$ cat config.mk
export PLATFORM = asap7
export DESIGN_NAME = hex_page_display_flat
export DESIGN_NICKNAME = d
export VERILOG_FILES = /design/src/rtl/hex_display_pkg.sv /design/src/rtl/hex_page_display_if.sv /design/src/rtl/hex_digit_decode.sv /design/src/rtl/hex_page_display.sv /design/src/flat_wrapper.sv
export SDC_FILE = /design/constraint.sdc
export NUM_CORES = 1
export LEC_CHECK = 0
export BUFFER_PORTS_ARGS = -buffer_cell BUFx4_ASAP7_75t_R
export CELL_PAD_IN_SITES_DETAIL_PLACEMENT = 1
export CELL_PAD_IN_SITES_GLOBAL_PLACEMENT = 1
export CORE_MARGIN = 3
export CORE_UTILIZATION = 43
export CORNER = BC
export CTS_CLUSTER_DIAMETER = 25
export DETAILED_ROUTE_END_ITERATION = 16
export GPL_TIMING_DRIVEN = 0
export HOLD_SLACK_MARGIN = 10.0
export MAX_ROUTING_LAYER = M5
export PLACE_DENSITY = 0.85
export RECOVER_POWER = 50
export SYNTH_ARGS = -nofsm -noshare
export SYNTH_HDL_FRONTEND = slang
export SYNTH_SLANG_ARGS = --single-unit
export TNS_END_PERCENT = 5
$ cat constraint.sdc
# times in ps, capacitances in fF
create_clock -name clock -period 385 [get_ports clock]
set_input_delay 19.25 -clock clock [delete_from_list [all_inputs] [get_ports clock]]
set_output_delay 19.25 -clock clock [all_outputs]
set_load 3 [all_outputs]
$ cat src/rtl/hex_display_pkg.sv
// Shared constants and helpers for the paged hex 7-segment display.
// Segment codes are active-low, bit order gfedcba.
package hex_display_pkg;

    localparam logic [6:0] SEG_BLANK = 7'h7F;

    localparam logic [6:0] SEG_0 = 7'h40;
    localparam logic [6:0] SEG_1 = 7'h79;
    localparam logic [6:0] SEG_2 = 7'h24;
    localparam logic [6:0] SEG_3 = 7'h30;
    localparam logic [6:0] SEG_4 = 7'h19;
    localparam logic [6:0] SEG_5 = 7'h12;
    localparam logic [6:0] SEG_6 = 7'h02;
    localparam logic [6:0] SEG_7 = 7'h78;
    localparam logic [6:0] SEG_8 = 7'h00;
    localparam logic [6:0] SEG_9 = 7'h10;
    localparam logic [6:0] SEG_A = 7'h08;
    localparam logic [6:0] SEG_B = 7'h03;
    localparam logic [6:0] SEG_C = 7'h46;
    localparam logic [6:0] SEG_D = 7'h21;
    localparam logic [6:0] SEG_E = 7'h06;
    localparam logic [6:0] SEG_F = 7'h0E;

    function automatic logic [6:0] hex_to_seg(input logic [3:0] nib);
        logic [6:0] seg;
        case (nib)
            4'h0: seg = SEG_0;
            4'h1: seg = SEG_1;
            4'h2: seg = SEG_2;
            4'h3: seg = SEG_3;
            4'h4: seg = SEG_4;
            4'h5: seg = SEG_5;
            4'h6: seg = SEG_6;
            4'h7: seg = SEG_7;
            4'h8: seg = SEG_8;
            4'h9: seg = SEG_9;
            4'hA: seg = SEG_A;
            4'hB: seg = SEG_B;
            4'hC: seg = SEG_C;
            4'hD: seg = SEG_D;
            4'hE: seg = SEG_E;
            default: seg = SEG_F;
        endcase
        return seg;
    endfunction

    function automatic int unsigned clog2(input int unsigned n);
        int unsigned r;
        r = 0;
        while ((64'd1 << r) < 64'(n)) r = r + 1;
        return r;
    endfunction

    // Counter/index width that never collapses to zero bits.
    function automatic int unsigned min1_width(input int unsigned n);
        return (n > 1) ? clog2(n) : 1;
    endfunction

endpackage

$ cat src/rtl/hex_page_display_if.sv
// Data/control bundle between a debug source and the paged hex display.
interface hex_page_display_if #(
    parameter int unsigned NUM_DIGITS = 8,
    parameter int unsigned NUM_PAGES  = 4
);
    localparam int unsigned PW = hex_display_pkg::min1_width(NUM_PAGES);

    logic [NUM_PAGES*NUM_DIGITS*4-1:0] data_in;
    logic [PW-1:0]                     page_sel;
    logic                              auto_mode;
    logic                              hold;
    logic                              blank_lz;
    logic                              blink_en;
    logic [NUM_DIGITS*7-1:0]           seg_out;
    logic [PW-1:0]                     page_idx;

    modport master (
        output data_in, page_sel, auto_mode, hold, blank_lz, blink_en,
        input  seg_out, page_idx
    );

    modport slave (
        input  data_in, page_sel, auto_mode, hold, blank_lz, blink_en,
        output seg_out, page_idx
    );
endinterface

$ cat src/rtl/hex_digit_decode.sv
// One hex nibble to an active-low 7-segment pattern, with forced blank.
module hex_digit_decode
    import hex_display_pkg::*;
(
    input  logic [3:0] nibble,
    input  logic       blank,
    output logic [6:0] seg
);
    always_comb begin
        seg = blank ? SEG_BLANK : hex_to_seg(nibble);
    end
endmodule

$ cat src/rtl/hex_page_display.sv
// Paged hex display: page select/rotation, snapshot, leading-zero blanking,
// blink and registered active-low segment outputs.
module hex_page_display
    import hex_display_pkg::*;
#(
    parameter int unsigned NUM_DIGITS   = 8,
    parameter int unsigned NUM_PAGES    = 4,
    parameter int unsigned DWELL_CYCLES = 50000000,
    parameter int unsigned BLINK_CYCLES = 12500000
) (
    input logic               clock,
    input logic               reset,
    hex_page_display_if.slave bus
);
    localparam int unsigned PW    = min1_width(NUM_PAGES);
    localparam int unsigned DW    = min1_width(DWELL_CYCLES);
    localparam int unsigned BW    = min1_width(BLINK_CYCLES);
    localparam int unsigned SLICE = NUM_DIGITS * 4;

    localparam logic [PW-1:0] PAGE_LAST  = PW'(NUM_PAGES - 1);
    localparam logic [DW-1:0] DWELL_LAST = DW'(DWELL_CYCLES - 1);
    localparam logic [BW-1:0] BLINK_LAST = BW'(BLINK_CYCLES - 1);

    logic [PW-1:0]           page_q, page_d;
    logic [DW-1:0]           dwell_q, dwell_d;
    logic [BW-1:0]           blink_cnt_q, blink_cnt_d;
    logic                    phase_q, phase_d;
    logic [SLICE-1:0]        snap_q, snap_d;
    logic [NUM_DIGITS*7-1:0] seg_q, seg_d;
    logic [NUM_DIGITS-1:0]   blank;
    logic                    zero_run;

    // Page index and the snapshot always load on the same edge so they match.
    always_comb begin
        page_d  = page_q;
        dwell_d = dwell_q;
        snap_d  = snap_q;
        if (!bus.hold) begin
            if (bus.auto_mode && NUM_PAGES > 1) begin
                if (dwell_q == DWELL_LAST) begin
                    dwell_d = '0;
                    page_d  = (page_q == PAGE_LAST) ? '0 : page_q + 1'b1;
                end else begin
                    dwell_d = dwell_q + 1'b1;
                end
            end else begin
                dwell_d = '0;
                page_d  = (bus.page_sel > PAGE_LAST) ? PAGE_LAST : bus.page_sel;
            end
            for (int unsigned p = 0; p < NUM_PAGES; p++) begin
                if (page_d == PW'(p)) snap_d = bus.data_in[p*SLICE +: SLICE];
            end
        end
    end

    always_comb begin
        blink_cnt_d = '0;
        phase_d     = 1'b1;
        if (bus.blink_en) begin
            if (blink_cnt_q == BLINK_LAST) begin
                blink_cnt_d = '0;
                phase_d     = !phase_q;
            end else begin
                blink_cnt_d = blink_cnt_q + 1'b1;
                phase_d     = phase_q;
            end
        end
    end

    // Walk from the top digit down; digit 0 always shows so zero reads "0".
    always_comb begin
        blank    = '0;
        zero_run = 1'b1;
        for (int d = NUM_DIGITS - 1; d >= 0; d--) begin
            zero_run = zero_run && (snap_q[d*4 +: 4] == 4'h0);
            blank[d] = !phase_q || (bus.blank_lz && zero_run && d != 0);
        end
    end

    for (genvar g = 0; g < NUM_DIGITS; g++) begin : g_digit
        hex_digit_decode u_dec (
            .nibble(snap_q[g*4 +: 4]),
            .blank (blank[g]),
            .seg   (seg_d[g*7 +: 7])
        );
    end

    always_ff @(posedge clock) begin
        if (reset) begin
            page_q      <= '0;
            dwell_q     <= '0;
            blink_cnt_q <= '0;
            phase_q     <= 1'b1;
            snap_q      <= '0;
            seg_q       <= '1;
        end else begin
            page_q      <= page_d;
            dwell_q     <= dwell_d;
            blink_cnt_q <= blink_cnt_d;
            phase_q     <= phase_d;
            snap_q      <= snap_d;
            seg_q       <= seg_d;
        end
    end

    assign bus.seg_out  = seg_q;
    assign bus.page_idx = page_q;
endmodule

$ cat src/flat_wrapper.sv
// flat-port wrapper written by rule: the top's interface ports become plain ports
module hex_page_display_flat import hex_display_pkg::*;
#(
    parameter int unsigned NUM_DIGITS   = 8,
    parameter int unsigned NUM_PAGES    = 4,
    parameter int unsigned DWELL_CYCLES = 50000000,
    parameter int unsigned BLINK_CYCLES = 12500000
)
  (clock, reset, bus_data_in, bus_page_sel, bus_auto_mode, bus_hold, bus_blank_lz, bus_blink_en, bus_seg_out, bus_page_idx);
  hex_page_display_if #(.NUM_DIGITS(NUM_DIGITS), .NUM_PAGES(NUM_PAGES)) bus_i ();
  input logic clock;
  input logic reset;
  input wire logic [$bits(bus_i.data_in)-1:0] bus_data_in;
  input wire logic [$bits(bus_i.page_sel)-1:0] bus_page_sel;
  input wire logic [$bits(bus_i.auto_mode)-1:0] bus_auto_mode;
  input wire logic [$bits(bus_i.hold)-1:0] bus_hold;
  input wire logic [$bits(bus_i.blank_lz)-1:0] bus_blank_lz;
  input wire logic [$bits(bus_i.blink_en)-1:0] bus_blink_en;
  output wire logic [$bits(bus_i.seg_out)-1:0] bus_seg_out;
  output wire logic [$bits(bus_i.page_idx)-1:0] bus_page_idx;
  assign bus_i.data_in = bus_data_in;
  assign bus_i.page_sel = bus_page_sel;
  assign bus_i.auto_mode = bus_auto_mode;
  assign bus_i.hold = bus_hold;
  assign bus_i.blank_lz = bus_blank_lz;
  assign bus_i.blink_en = bus_blink_en;
  assign bus_seg_out = bus_i.seg_out;
  assign bus_page_idx = bus_i.page_idx;
  hex_page_display #(.NUM_DIGITS(NUM_DIGITS), .NUM_PAGES(NUM_PAGES), .DWELL_CYCLES(DWELL_CYCLES), .BLINK_CYCLES(BLINK_CYCLES)) u_core (.clock(clock), .reset(reset), .bus(bus_i));
endmodule
# [Yosys cells after proc, flatten, opt, wreduce, memory -nomap -nowiden]
# Memories as Yosys holds them, arrays and structs flattened. A register that Yosys moved wholly into a read port is not among the register bits.
# Cells that the tools add are included.
[totals] register_bits=85 romBits=896 in_bits=136 output_inout_bits=58 elab_cells=76 n_memories=8
[memory_table] memory="(no name shown)" words=16 word_bits=7 rd=1 rd_ports_with_merged_regs=1 wr=0 line_no="hex_display_pkg.sv:26" text="case (nib)"
[memory_table] memory="(no name shown)" words=16 word_bits=7 rd=1 rd_ports_with_merged_regs=1 wr=0 line_no="hex_display_pkg.sv:26"
[memory_table] memory="(no name shown)" words=16 word_bits=7 rd=1 rd_ports_with_merged_regs=1 wr=0 line_no="hex_display_pkg.sv:26"
[memory_table] memory="(no name shown)" words=16 word_bits=7 rd=1 rd_ports_with_merged_regs=1 wr=0 line_no="hex_display_pkg.sv:26"
[memory_table] memory="(no name shown)" words=16 word_bits=7 rd=1 rd_ports_with_merged_regs=1 wr=0 line_no="hex_display_pkg.sv:26"
[memory_table] memory="(no name shown)" words=16 word_bits=7 rd=1 rd_ports_with_merged_regs=1 wr=0 line_no="hex_display_pkg.sv:26"
[memory_table] memory="+2 memories"
[op_classes] n_addsub=3 eq_ne=6 n_mux=10 bitwise=3 reduce_logical=41
[ops] op="2-to-1 mux 32 bit" n=4
[ops] op="2-to-1 mux 26 bit" n=2
[ops] op="zero test 4 bit" n=7
[ops] op="adder 26 x 1 -> 26 bit, second input constant" n=1
[ops] op="equality test 26 bit, second input constant" n=1
[ops] op="adder 24 x 1 -> 24 bit, second input constant" n=1
[ops] op="equality test 24 bit, second input constant" n=1
[ops] op="OR reduction 2 bit" n=9
[ops] op="logical AND 1 bit" n=13
[ops] op="2-to-1 mux 2 bit" n=4
[ops] op="logical OR 1 bit" n=7
[ops] op="equality test 2 bit, second input constant" n=3
[ops] op="nonzero test 4 bit" n=1
[ops] op="NOT 1 bit" n=3
[ops] op="OR reduction 3 bit" n=1
[ops] op="adder 2 x 1 -> 2 bit, second input constant" n=1
[ops] op="equality test 2 x 1 -> 1 bit, second input constant" n=1
[ops] op="zero test 2 bit" n=1
[ops] op="AND reduction 2 bit" n=1
[ops] op="zero test 1 bit" n=1

# [Logic depth before layout (Yosys ltp)]
# Gate-level depths: netlist (run 1).
[depth] ltp_word=10 ltp_mapped=10 depth_no_buf=7

# [Modules after synthesis]
# Synthesis (run 1) repeated with hierarchy kept, for this count alone.
[hier_totals] cells_unflattened=1188 hier_area_um2=142.359
[by_module_without_submodules] mod="hex_page_display" n_inst=1 cells_each=893 area_each_um2=111.522 seq_area_each_um2=41.116
[by_module_without_submodules] mod="hex_digit_decode at u_core.g_digit[0].u_dec ..." n_inst=7 cells_each=37 area_each_um2=3.878 seq_area_each_um2=0.000
[by_module_without_submodules] mod="hex_digit_decode at u_core.g_digit[1].u_dec" n_inst=1 cells_each=36 area_each_um2=3.689 seq_area_each_um2=0.000

# [Worst setup path before layout (run 1)]
# No wires, ideal clock.
[synth_timing] path_type="register to register" start="register u_core.dwell_q[4]" end="register u_core.dwell_q[21]" setup_time_ps=15.3 arrival_ps=260.1 required_ps=369.7 slack_ps=109.6 path_stages_with_launch=9 n_path_buf=1 synth_period_minus_slack_ps=275.4 cell_sequence="DFFHQNx1 OR5x1 OR5x1 OR5x1 OR3x1 BUFx6f OR2x2 NAND2x1 AND3x1"
[synth_between] elab_chain_cells=3 elab_cells_between_ends=4 classes_between="1 x add/sub; 1 x eq/ne; 2 x mux"
[synth_lines] item="from (decl)" line_no="hex_page_display.sv:25" text="logic [DW-1:0] dwell_q, dwell_d;"
[synth_lines] item="from (signal assigned)" line_no="hex_page_display.sv:98" text="dwell_q <= dwell_d;"
[synth_lines] item="adder 26 x 1 -> 26 bit / equality test 26 bit (equally long branches)" line_no="hex_page_display.sv:44, hex_page_display.sv:40"
[synth_lines] item="2-to-1 mux 26 bit (*)" line_no="hex_page_display.sv:40" text="if (dwell_q == DWELL_LAST) begin"
[synth_lines] item="2-to-1 mux 26 bit (*)" line_no="hex_page_display.sv:39" text="if (bus.auto_mode && NUM_PAGES > 1) begin"
# Every way passes the cells marked *; elsewhere a longest branch is shown, timed or not.
# A chain may end at the register's enable or synchronous reset.

# [Final worst setup path (run 1)]
[layout_timing] start="register u_core.dwell_q[4]" end="register u_core.snap_q[26]"
[layout_between] elab_chain_cells=8 elab_cells_between_ends=13 classes_between="4 x eq/ne; 6 x mux; 3 x reduce/logical"
[layout_lines] item="equality test 26 bit (*)" line_no="hex_page_display.sv:40"
[layout_lines] item="2-to-1 mux 2 bit (*)" line_no="hex_page_display.sv:40"
[layout_lines] item="2-to-1 mux 2 bit (*)" line_no="hex_page_display.sv:39"
[layout_lines] item="2-to-1 mux 2 bit (*)" line_no="hex_page_display.sv:38" text="if (!bus.hold) begin"
[layout_lines] item="equality test 2 x 1 -> 1 bit" line_no="hex_page_display.sv:51" text="if (page_d == PW'(p)) snap_d = bus.data_in[p*SLICE +: SLICE];"
[layout_lines] item="2-to-1 mux 32 bit (3 in series)" line_no="hex_page_display.sv:51"
[layout_lines] item="to (signal assigned)" line_no="hex_page_display.sv:101" text="snap_q <= snap_d;"
[layout_lines] item="to (decl)" line_no="hex_page_display.sv:28" text="logic [SLICE-1:0] snap_q, snap_d;"
# Every way passes the cells marked *; elsewhere a longest branch is shown, timed or not. The select of a mux whose other input is x is not followed.

==> results of run 1 <==
sequential cells by signal, summed over array words and instances, names as in the netlist:
| name | flops |
|---|---|
| u_core.phase_q | 1 |
| u_core.snap_q | 32 |
| u_core.bus.seg_out | 56 |
| u_core.bus.page_idx | 2 |
| u_core.dwell_q | 26 |
| u_core.blink_cnt_q | 24 |
routing by layer:
layer,part of all wire,global-route usage,vias to the layer above
M1,-,-,4154
M2,0.34,0.167,5539
M3,0.49,0.182,549
M4,0.10,0.0391,160
M5,0.066,0.0344,0
M6,0,-,0
M7,0,-,-
cells by family (layout without fill, tap and decap cells):
| kind of cell | count (synthesis) | count (layout) | synth area share |
|---|---|---|---|
| XOR/XNOR | 18 | 18 | 0.0248 |
| AND/OR/NAND/NOR | 477 | 477 | 0.367 |
| adder cells (fa/ha/maj) | 8 | 8 | 0.00896 |
| buffers and inverters | 214 | 580 | 0.0967 |
| flip-flops | 141 | 141 | 0.351 |
| AO/OA/AOI/OAI | 157 | 157 | 0.152 |
final timing paths:
| path | endpoint | slack [ps] |
|---|---|---|
| max | u_core.snap_q[26]$_SDFFE_PP0P_ | 79 |
| min | u_core.snap_q[17]$_SDFFE_PP0P_ | 13 |
| max reg2reg | u_core.snap_q[26]$_SDFFE_PP0P_ | 79 |
| min reg2reg | u_core.dwell_q[22]$_SDFFE_PP0N_ | 44 |
through the flow:
step	utilization	setup WS [ps]	std cells	total power (W)
2_1_floorplan	-	110	1015	0.000929
3_3_place_gp	0.526	96.9	1327	0.00107
3_5_place_dp	0.526	94.6	1327	0.00107
4_1_cts	0.590	83.9	1501	0.00172
5_1_grt	0.590	73.8	1501	0.00176
6_report	0.590	78.9	1501	0.00171
worst reg2reg max path: stages, from the launching register on:
cell and delay [ps]:
DFFHQNx1 47, OR5x1 47, OR3x1 28, OR5x1 33, AND3x1 14, BUFx2 23
BUFx2 40, NOR2x1 19, OR3x1 14, AND4x1 19, BUFx2 13
placed cells by master (no fill, tap or decap), types with 2 or more instances in the layout:
cell | netlist | routed
BUFx2 | 64 | 206
BUFx4 | 0 | 193
INVx1 | 149 | 149
OR3x1 | 145 | 145
DFFHQNx1 | 141 | 141
AND2x2 | 69 | 69
AND3x1 | 66 | 66
NOR2x1 | 56 | 56
OA21x2 | 45 | 45
AO21x1 | 45 | 45
NAND2x1 | 41 | 41
AND4x1 | 40 | 40
OR2x2 | 32 | 32
AO221x1 | 29 | 29
OR4x1 | 16 | 16
BUFx10 | 0 | 16
OAI21x1 | 15 | 15
XNOR2x2 | 9 | 9
MAJx2 | 8 | 8
XOR2x2 | 8 | 8
AO32x1 | 6 | 6
OR5x1 | 6 | 6
AOI221x1 | 5 | 5
AOI21x1 | 5 | 5
AND5x1 | 4 | 4
OA211x2 | 4 | 4
CKINVDCx6p67 | 0 | 4
INVx8 | 0 | 3
NOR3x1 | 2 | 2
INVx6 | 0 | 2
INVx3 | 0 | 2
what timing repair did:
action                                 in CTS  in global routing
hold buffers                              142                  0
endpoints found under the hold margin      44                  0
gates resized for setup                     0                  0
report_power, final:
part           total [W]  switching (W)  internal [W]
sequential      0.000629      0.0000195      0.000610
combinational   0.000465       0.000211      0.000255
clock           0.000618       0.000287      0.000331
total            0.00171       0.000517       0.00120
Yosys cell counts (29+ instances only):
library cell,number
AND3x1,66
NOR2x1,56
AND2x2,69
INVx1,149
AO221x1,29
AO21x1,45
AND4x1,40
OA21x2,45
NAND2x1,41
OR2x2,32
BUFx2,64
OR3x1,145
DFFHQNx1,141
layout make-up:
| class | instances | area (um2) | share of cell area |
|---|---|---|---|
| Clock buffer | 19 | 4.04 | 0.0256 |
| Inverter | 149 | 6.52 | 0.0414 |
| Buffer | 65 | 4.81 | 0.0305 |
| Timing Repair Buffer | 334 | 29.9 | 0.190 |
| Sequential cell | 141 | 41.1 | 0.261 |
| Clock inverter | 13 | 2.86 | 0.0181 |
| Multi-Input combinational cell | 660 | 64.7 | 0.411 |
| Tap cell | 120 | 3.50 | 0.0222 |
==> flow_metrics.env, run 1 <==
export IMPL_status="finished clean"
export IMPL_ys_warn_count=1
export IMPL_post_route_cell_area_um2=158
export IMPL_grt_start_max_net_pins=17
export IMPL_grtUsageTotal=0.113
export IMPL_cts_root_buffer="BUFx4"
export IMPL_die_x_um=22.5
export IMPL_vias=10400
export IMPL_hold_path_startpoint="bus_data_in[49]"
export IMPL_m3_length_um=1850
export IMPL_post_route_drc_count=0
export IMPL_clk_latency_ps=65
export IMPL_dr_wl_m4_um=384
export IMPL_synth_largest_area_cell="DFFHQNx1"
export IMPL_drv_slew=0
export IMPL_synthesis_instances=1015
export IMPL_start_util=0.439
export IMPL_ys_ff_latch=141
export IMPL_irDropWorstVdd_uv=6350
export IMPL_synth_top_area_frac=0.351
export IMPL_cts_sinks=141
export IMPL_reg2reg_depth=10
export IMPL_syn_to_final_growth_pct=34.4
export IMPL_synthTopCellsByArea="DFFHQNx1 (35%), OR3x1 (11%), INVx1 (5.6%)"
export IMPL_synth_avg_cell_area_um2=0.115
export IMPL_finalWeightedCongestion=0.629
export IMPL_syn_num_nets=1151
export IMPL_setup_viol=0
export IMPL_synth_area_um2=117
export IMPL_cpPeakStageDelay_ps=47
export IMPL_hold_viol=0
export IMPL_io_pins=194
export IMPL_worst_path_buf_inv=3
export IMPL_start_kind="register"
export IMPL_drive_above_1_share=0.440
export IMPL_grt_pass1_vias=10200
export IMPL_cts_tree="done"
export IMPL_placementRows=60
export IMPL_reg2reg_from="u_core.dwell_q[4]$_SDFFE_PP0N_"
export IMPL_max_freq_mhz=3270
export IMPL_required_ps=439
export IMPL_cp_slowest_cell="OR5x1"
export IMPL_rsz0062_at_grt="no"
export IMPL_h_tree_depth=4
export IMPL_wl_per_cell_um=2.50
export IMPL_fin_crit_ps=306
export IMPL_dp_hpwl_um=2750
export IMPL_arrival_ps=360
export IMPL_ant_nets=0
export IMPL_cp_depth=10
export IMPL_first_iter_violations=287
export IMPL_worstPathMaxFanout=10
export IMPL_cts_made_buffers=17
export IMPL_fin_setup_tns_ps=0
export IMPL_power_density_nw_per_um2=10900
export IMPL_antenna_cells=0
export IMPL_portBuffers=192
export IMPL_drv_cap=0
export IMPL_leakage_nw=101
export IMPL_cts_buffer_depth=2
export IMPL_grt_first_pass_wirelength_um=5600
export IMPL_grt_ovfl_total=0
export IMPL_whs_ps=13.2
export IMPL_critical_path_class="reg -> reg"
export IMPL_crit_top_cell="BUFx2"
export IMPL_cts_setup_buffers=0
export IMPL_end_kind="register"
export IMPL_dieArea_um2=507
export IMPL_drt_pass1_iter_count=5
export IMPL_crit_chain="OR5x1 -> OR3x1 -> OR5x1 -> AND3x1 -> BUFx2 -> BUFx2 -> NOR2x1 -> OR3x1 -> AND4x1 -> BUFx2"
export IMPL_critPathLaunch="u_core.dwell_q[4]$_SDFFE_PP0N_"
export IMPL_skew_ps=5.82
export IMPL_nets=1504
export IMPL_clk_pin_slew_ps=17
export IMPL_place_area_um2=140
export IMPL_avgViaCountPerCell=6.93
export IMPL_crit_family="simple AND/OR/NAND/NOR gates"
export IMPL_drt_total_wl_um=3750
export IMPL_drt_m2_wl_um=1270
export IMPL_synth_cell_types=30
export IMPL_fill_cells=2068
export IMPL_synthFlopType="DFFHQNx1"
export IMPL_die_h_um=22.5
export IMPL_fin_crit_sh=0.795
export IMPL_slew_headroom=0.795
export IMPL_seq_area_frac_synth=0.351
export IMPL_synth_async_reset_ratio=0
export IMPL_min_path_type="in -> reg"
export IMPL_coreArea_um2=267
export IMPL_worstMarginPinSlew_ps=65.6
export IMPL_hold_depth=6
No activity file was read; power rests on OpenSTA's default activity.
==> run 2: changes to the inputs <==
- ABC_AREA: not set -> 1
- CORE_UTILIZATION: 43 -> 39
- PLACE_DENSITY: 0.85 -> 0.8
- clock period: 385 -> 270 ps (I/O delays scaled with it)
==> flow_metrics.env, run 2 <==
export IMPL_synth_commonest_cells="INVx1 (239), DFFHQNx1 (141), NAND2x1 (124)"
export IMPL_synth_fa_ha_area_frac=0.000987
export IMPL_leakage_nw=118
export IMPL_synth_largest_area_cell="DFFHQNx1"
export IMPL_synth_top_area_frac=0.309
export IMPL_cts_made_buffers=17
export IMPL_irDropWorstVdd_uv=5300
export IMPL_worstPathMaxFanout=10
export IMPL_h_tree_depth=4
export IMPL_setup_slack_ps=-3.82
export IMPL_ant_nets=0
export IMPL_crit_family="simple AND/OR/NAND/NOR gates"
export IMPL_synthSimpleGateAreaFrac=0.285
export IMPL_pwr_share_seq=0.329
export IMPL_dieArea_um2=598
export IMPL_ys_ff_latch=141
export IMPL_min_path_type="in -> reg"
export IMPL_fin_crit_sh=1.01
export IMPL_post_route_drc_count=0
export IMPL_first_iter_violations=197
export IMPL_ys_warn_count=1
export IMPL_synth_area_um2=133
export IMPL_cts_buffer_depth=2
export IMPL_hold_viol=0
export IMPL_drive_above_1_share=0.470
export IMPL_synth_most_common_cell="INVx1"
export IMPL_synth_cell_types=38
export IMPL_syn_num_nets=1322
export IMPL_arrival_ps=328
export IMPL_crit_chain="NOR3x1 -> NAND2x1 -> INVx1 -> NAND2x1 -> NOR2x1 -> NOR2x1 -> OAI21x1 -> BUFx3 -> BUFx3 -> NAND3x1 -> NAND2x1 -> OAI21x1 -> AOI21x1"
export IMPL_place_area_um2=156
export IMPL_switching_share=0.308
export IMPL_antenna_cells=0
export IMPL_critical_path_class="reg -> reg"
export IMPL_io_pins=194
export IMPL_crit_top_cell="NAND2x1"
export IMPL_finalWeightedCongestion=0.637
export IMPL_grt_ovfl_total=0
export IMPL_internal_power_w=0.00194
export IMPL_drt_total_wl_um=5210
export IMPL_start_kind="register"
export IMPL_drv_cap=0
export IMPL_worstMarginPinSlew_ps=67.3
export IMPL_final_common_cell="BUFx2"
export IMPL_power_switching_w=0.000861
export IMPL_synth_async_reset_ratio=0
export IMPL_cts_sinks=141
export IMPL_nets=1909
export IMPL_fin_crit_ps=274
export IMPL_power_total_w=0.00280
export IMPL_coreArea_um2=333
export IMPL_max_freq_mhz=3650
export IMPL_die_h_um=24.5
export IMPL_grt_start_max_net_pins=17
export IMPL_grt_first_pass_wirelength_um=7120
export IMPL_syn_to_final_growth_pct=44.2
export IMPL_synthTopCellsByArea="DFFHQNx1 (31%), NAND2x1 (8.2%), OAI21x1 (8.2%)"
export IMPL_status="complete, but fails checks"
export IMPL_pre_cts_ws_ps=-24.2
export IMPL_cts_root_buffer="BUFx4"
export IMPL_clk_pin_slew_ps=16
export IMPL_drv_slew=0
export IMPL_synth_compound_area_share=0.282
export IMPL_power_frac_clock=0.348
export IMPL_post_route_cell_area_um2=192
export IMPL_end_kind="register"
export IMPL_skew_ps=4.45
export IMPL_setup_viol=11
export IMPL_final_cell_mix="BUFx2 (395), INVx1 (237), BUFx4 (192)"
export IMPL_grtUsageTotal=0.125
export IMPL_portBuffers=191
export IMPL_placementRows=67
export IMPL_cts_tree="done"
export IMPL_start_util=0.399
export IMPL_cpPeakStageDelay_ps=54
export IMPL_avgViaCountPerCell=6.78
export IMPL_synthFlopType="DFFHQNx1"
export IMPL_clk_latency_ps=65
export IMPL_grt_pass1_vias=12400
export IMPL_violations="setup timing"
export IMPL_seq_area_frac_synth=0.309
export IMPL_synthesis_instances=1186
export IMPL_drt_pass1_iter_count=4
export IMPL_vias=13000
export IMPL_rsz0062_at_grt="yes"
export IMPL_slew_headroom=0.790
export IMPL_power_density_nw_per_um2=14600
export IMPL_cp_slowest_cell="DFFHQNx2"
export IMPL_worst_path_buf_inv=3
export IMPL_synth_comb_area_leader="simple AND/OR/NAND/NOR gates"
export IMPL_dp_hpwl_um=3060
export IMPL_whs_ps=9.72
export IMPL_synth_xor_area_frac=0.00483
export IMPL_wl_per_cell_um=2.71
export IMPL_fill_cells=2679
export IMPL_die_x_um=24.5
export IMPL_largest_reg_flops=56
export IMPL_synth_avg_cell_area_um2=0.112
export IMPL_required_ps=325
export IMPL_post_route_util=0.575
export IMPL_power_frac_comb=0.323
[run 2: cell count changes in the layout (fill, tap and decap cells not counted), moves of 24 or more]
cell     previous run  this run
AND2x2             69        38
AND4x1             40         3
AO21x1             45        87
AO221x1            29         2
AOI21x1             5        48
BUFx2             206       395
BUFx3               0        24
INVx1             149       237
NAND2x1            41       122
NAND3x1             0        35
OA21x2             45        89
OAI21x1            15        93
OR2x2              32         3
OR3x1             145         6
[run 2: kinds of logic after synthesis]
group,count (synthesis)
AO/OA/AOI/OAI,349
XOR/XNOR,4
adder cells (fa/ha/maj),1
buffers and inverters,303
flip-flops,141
AND/OR/NAND/NOR,388
[run 2: final timing paths]
path | start | endpoint | slack [ps] | cells past startpoint
worst min-delay path | reset | u_core.snap_q[28]$_SDFFE_PP0P_ | 10 | 6
worst max-delay path | u_core.dwell_q[21]$_SDFFE_PP0N_ | u_core.snap_q[11]$_SDFFE_PP0P_ | -4 | 13
worst max register to register | u_core.dwell_q[21]$_SDFFE_PP0N_ | u_core.snap_q[11]$_SDFFE_PP0P_ | -4 | 13
worst min register to register | u_core.blink_cnt_q[21]$_SDFF_PP0_ | u_core.blink_cnt_q[21]$_SDFF_PP0_ | 41 | 1
[run 2: area by class of cell]
type,instances,area (um2),share of cell area
Sequential cell,141,41.2,0.215
Inverter,243,10.7,0.0560
Clock inverter,8,0.714,0.00373
Tap cell,134,3.91,0.0204
Clock buffer,24,5.54,0.0289
Buffer,60,5.63,0.0294
Multi-Input combinational cell,742,76.5,0.399
Timing Repair Buffer,568,47.3,0.247
[run 2: metal layers]
metal,routed length [um],global-route usage,vias up
M2,1640,0.174,6928
M5,390,0.0454,0
M7,0,-,-
M3,2730,0.214,841
M1,-,-,4999
M6,0,-,0
M4,448,0.0300,252
[run 2: what timing repair did]
action                                  CTS  global route
setup buffers                             4            15
hold buffers                            310            48
pin swaps                                 3            11
gates resized for setup                  22            27
endpoints found under the setup margin   43            44
endpoints found under the hold margin    58            31
[run 2: power by group through the flow]
stage | logic, W | registers, W | clock network [W]
4_1_cts | 0.000858 | 0.000918 | 0.000968
3_3_place_gp | 0.000744 | 0.000941 | 0
3_5_place_dp | 0.000749 | 0.000941 | 0
6_report | 0.000906 | 0.000922 | 0.000974
2_1_floorplan | 0.000521 | 0.000936 | 0
5_1_grt | 0.000938 | 0.000924 | 0.00100
[run 2: worst min-delay path: stages]
cell and delay, ps:
BUFx2 10, BUFx2 18, BUFx2 23, AOI21x1 8, INVx1 6, AOI21x1 5
[run 2: stage by stage]
step | std cells | TNS (ps)
final | 1920 | -20.3
after global routing | 1920 | -72.7
after CTS | 1857 | -43.1
after detailed placement | 1511 | -852
after global placement | 1511 | -725
after floorplan | 1186 | 0
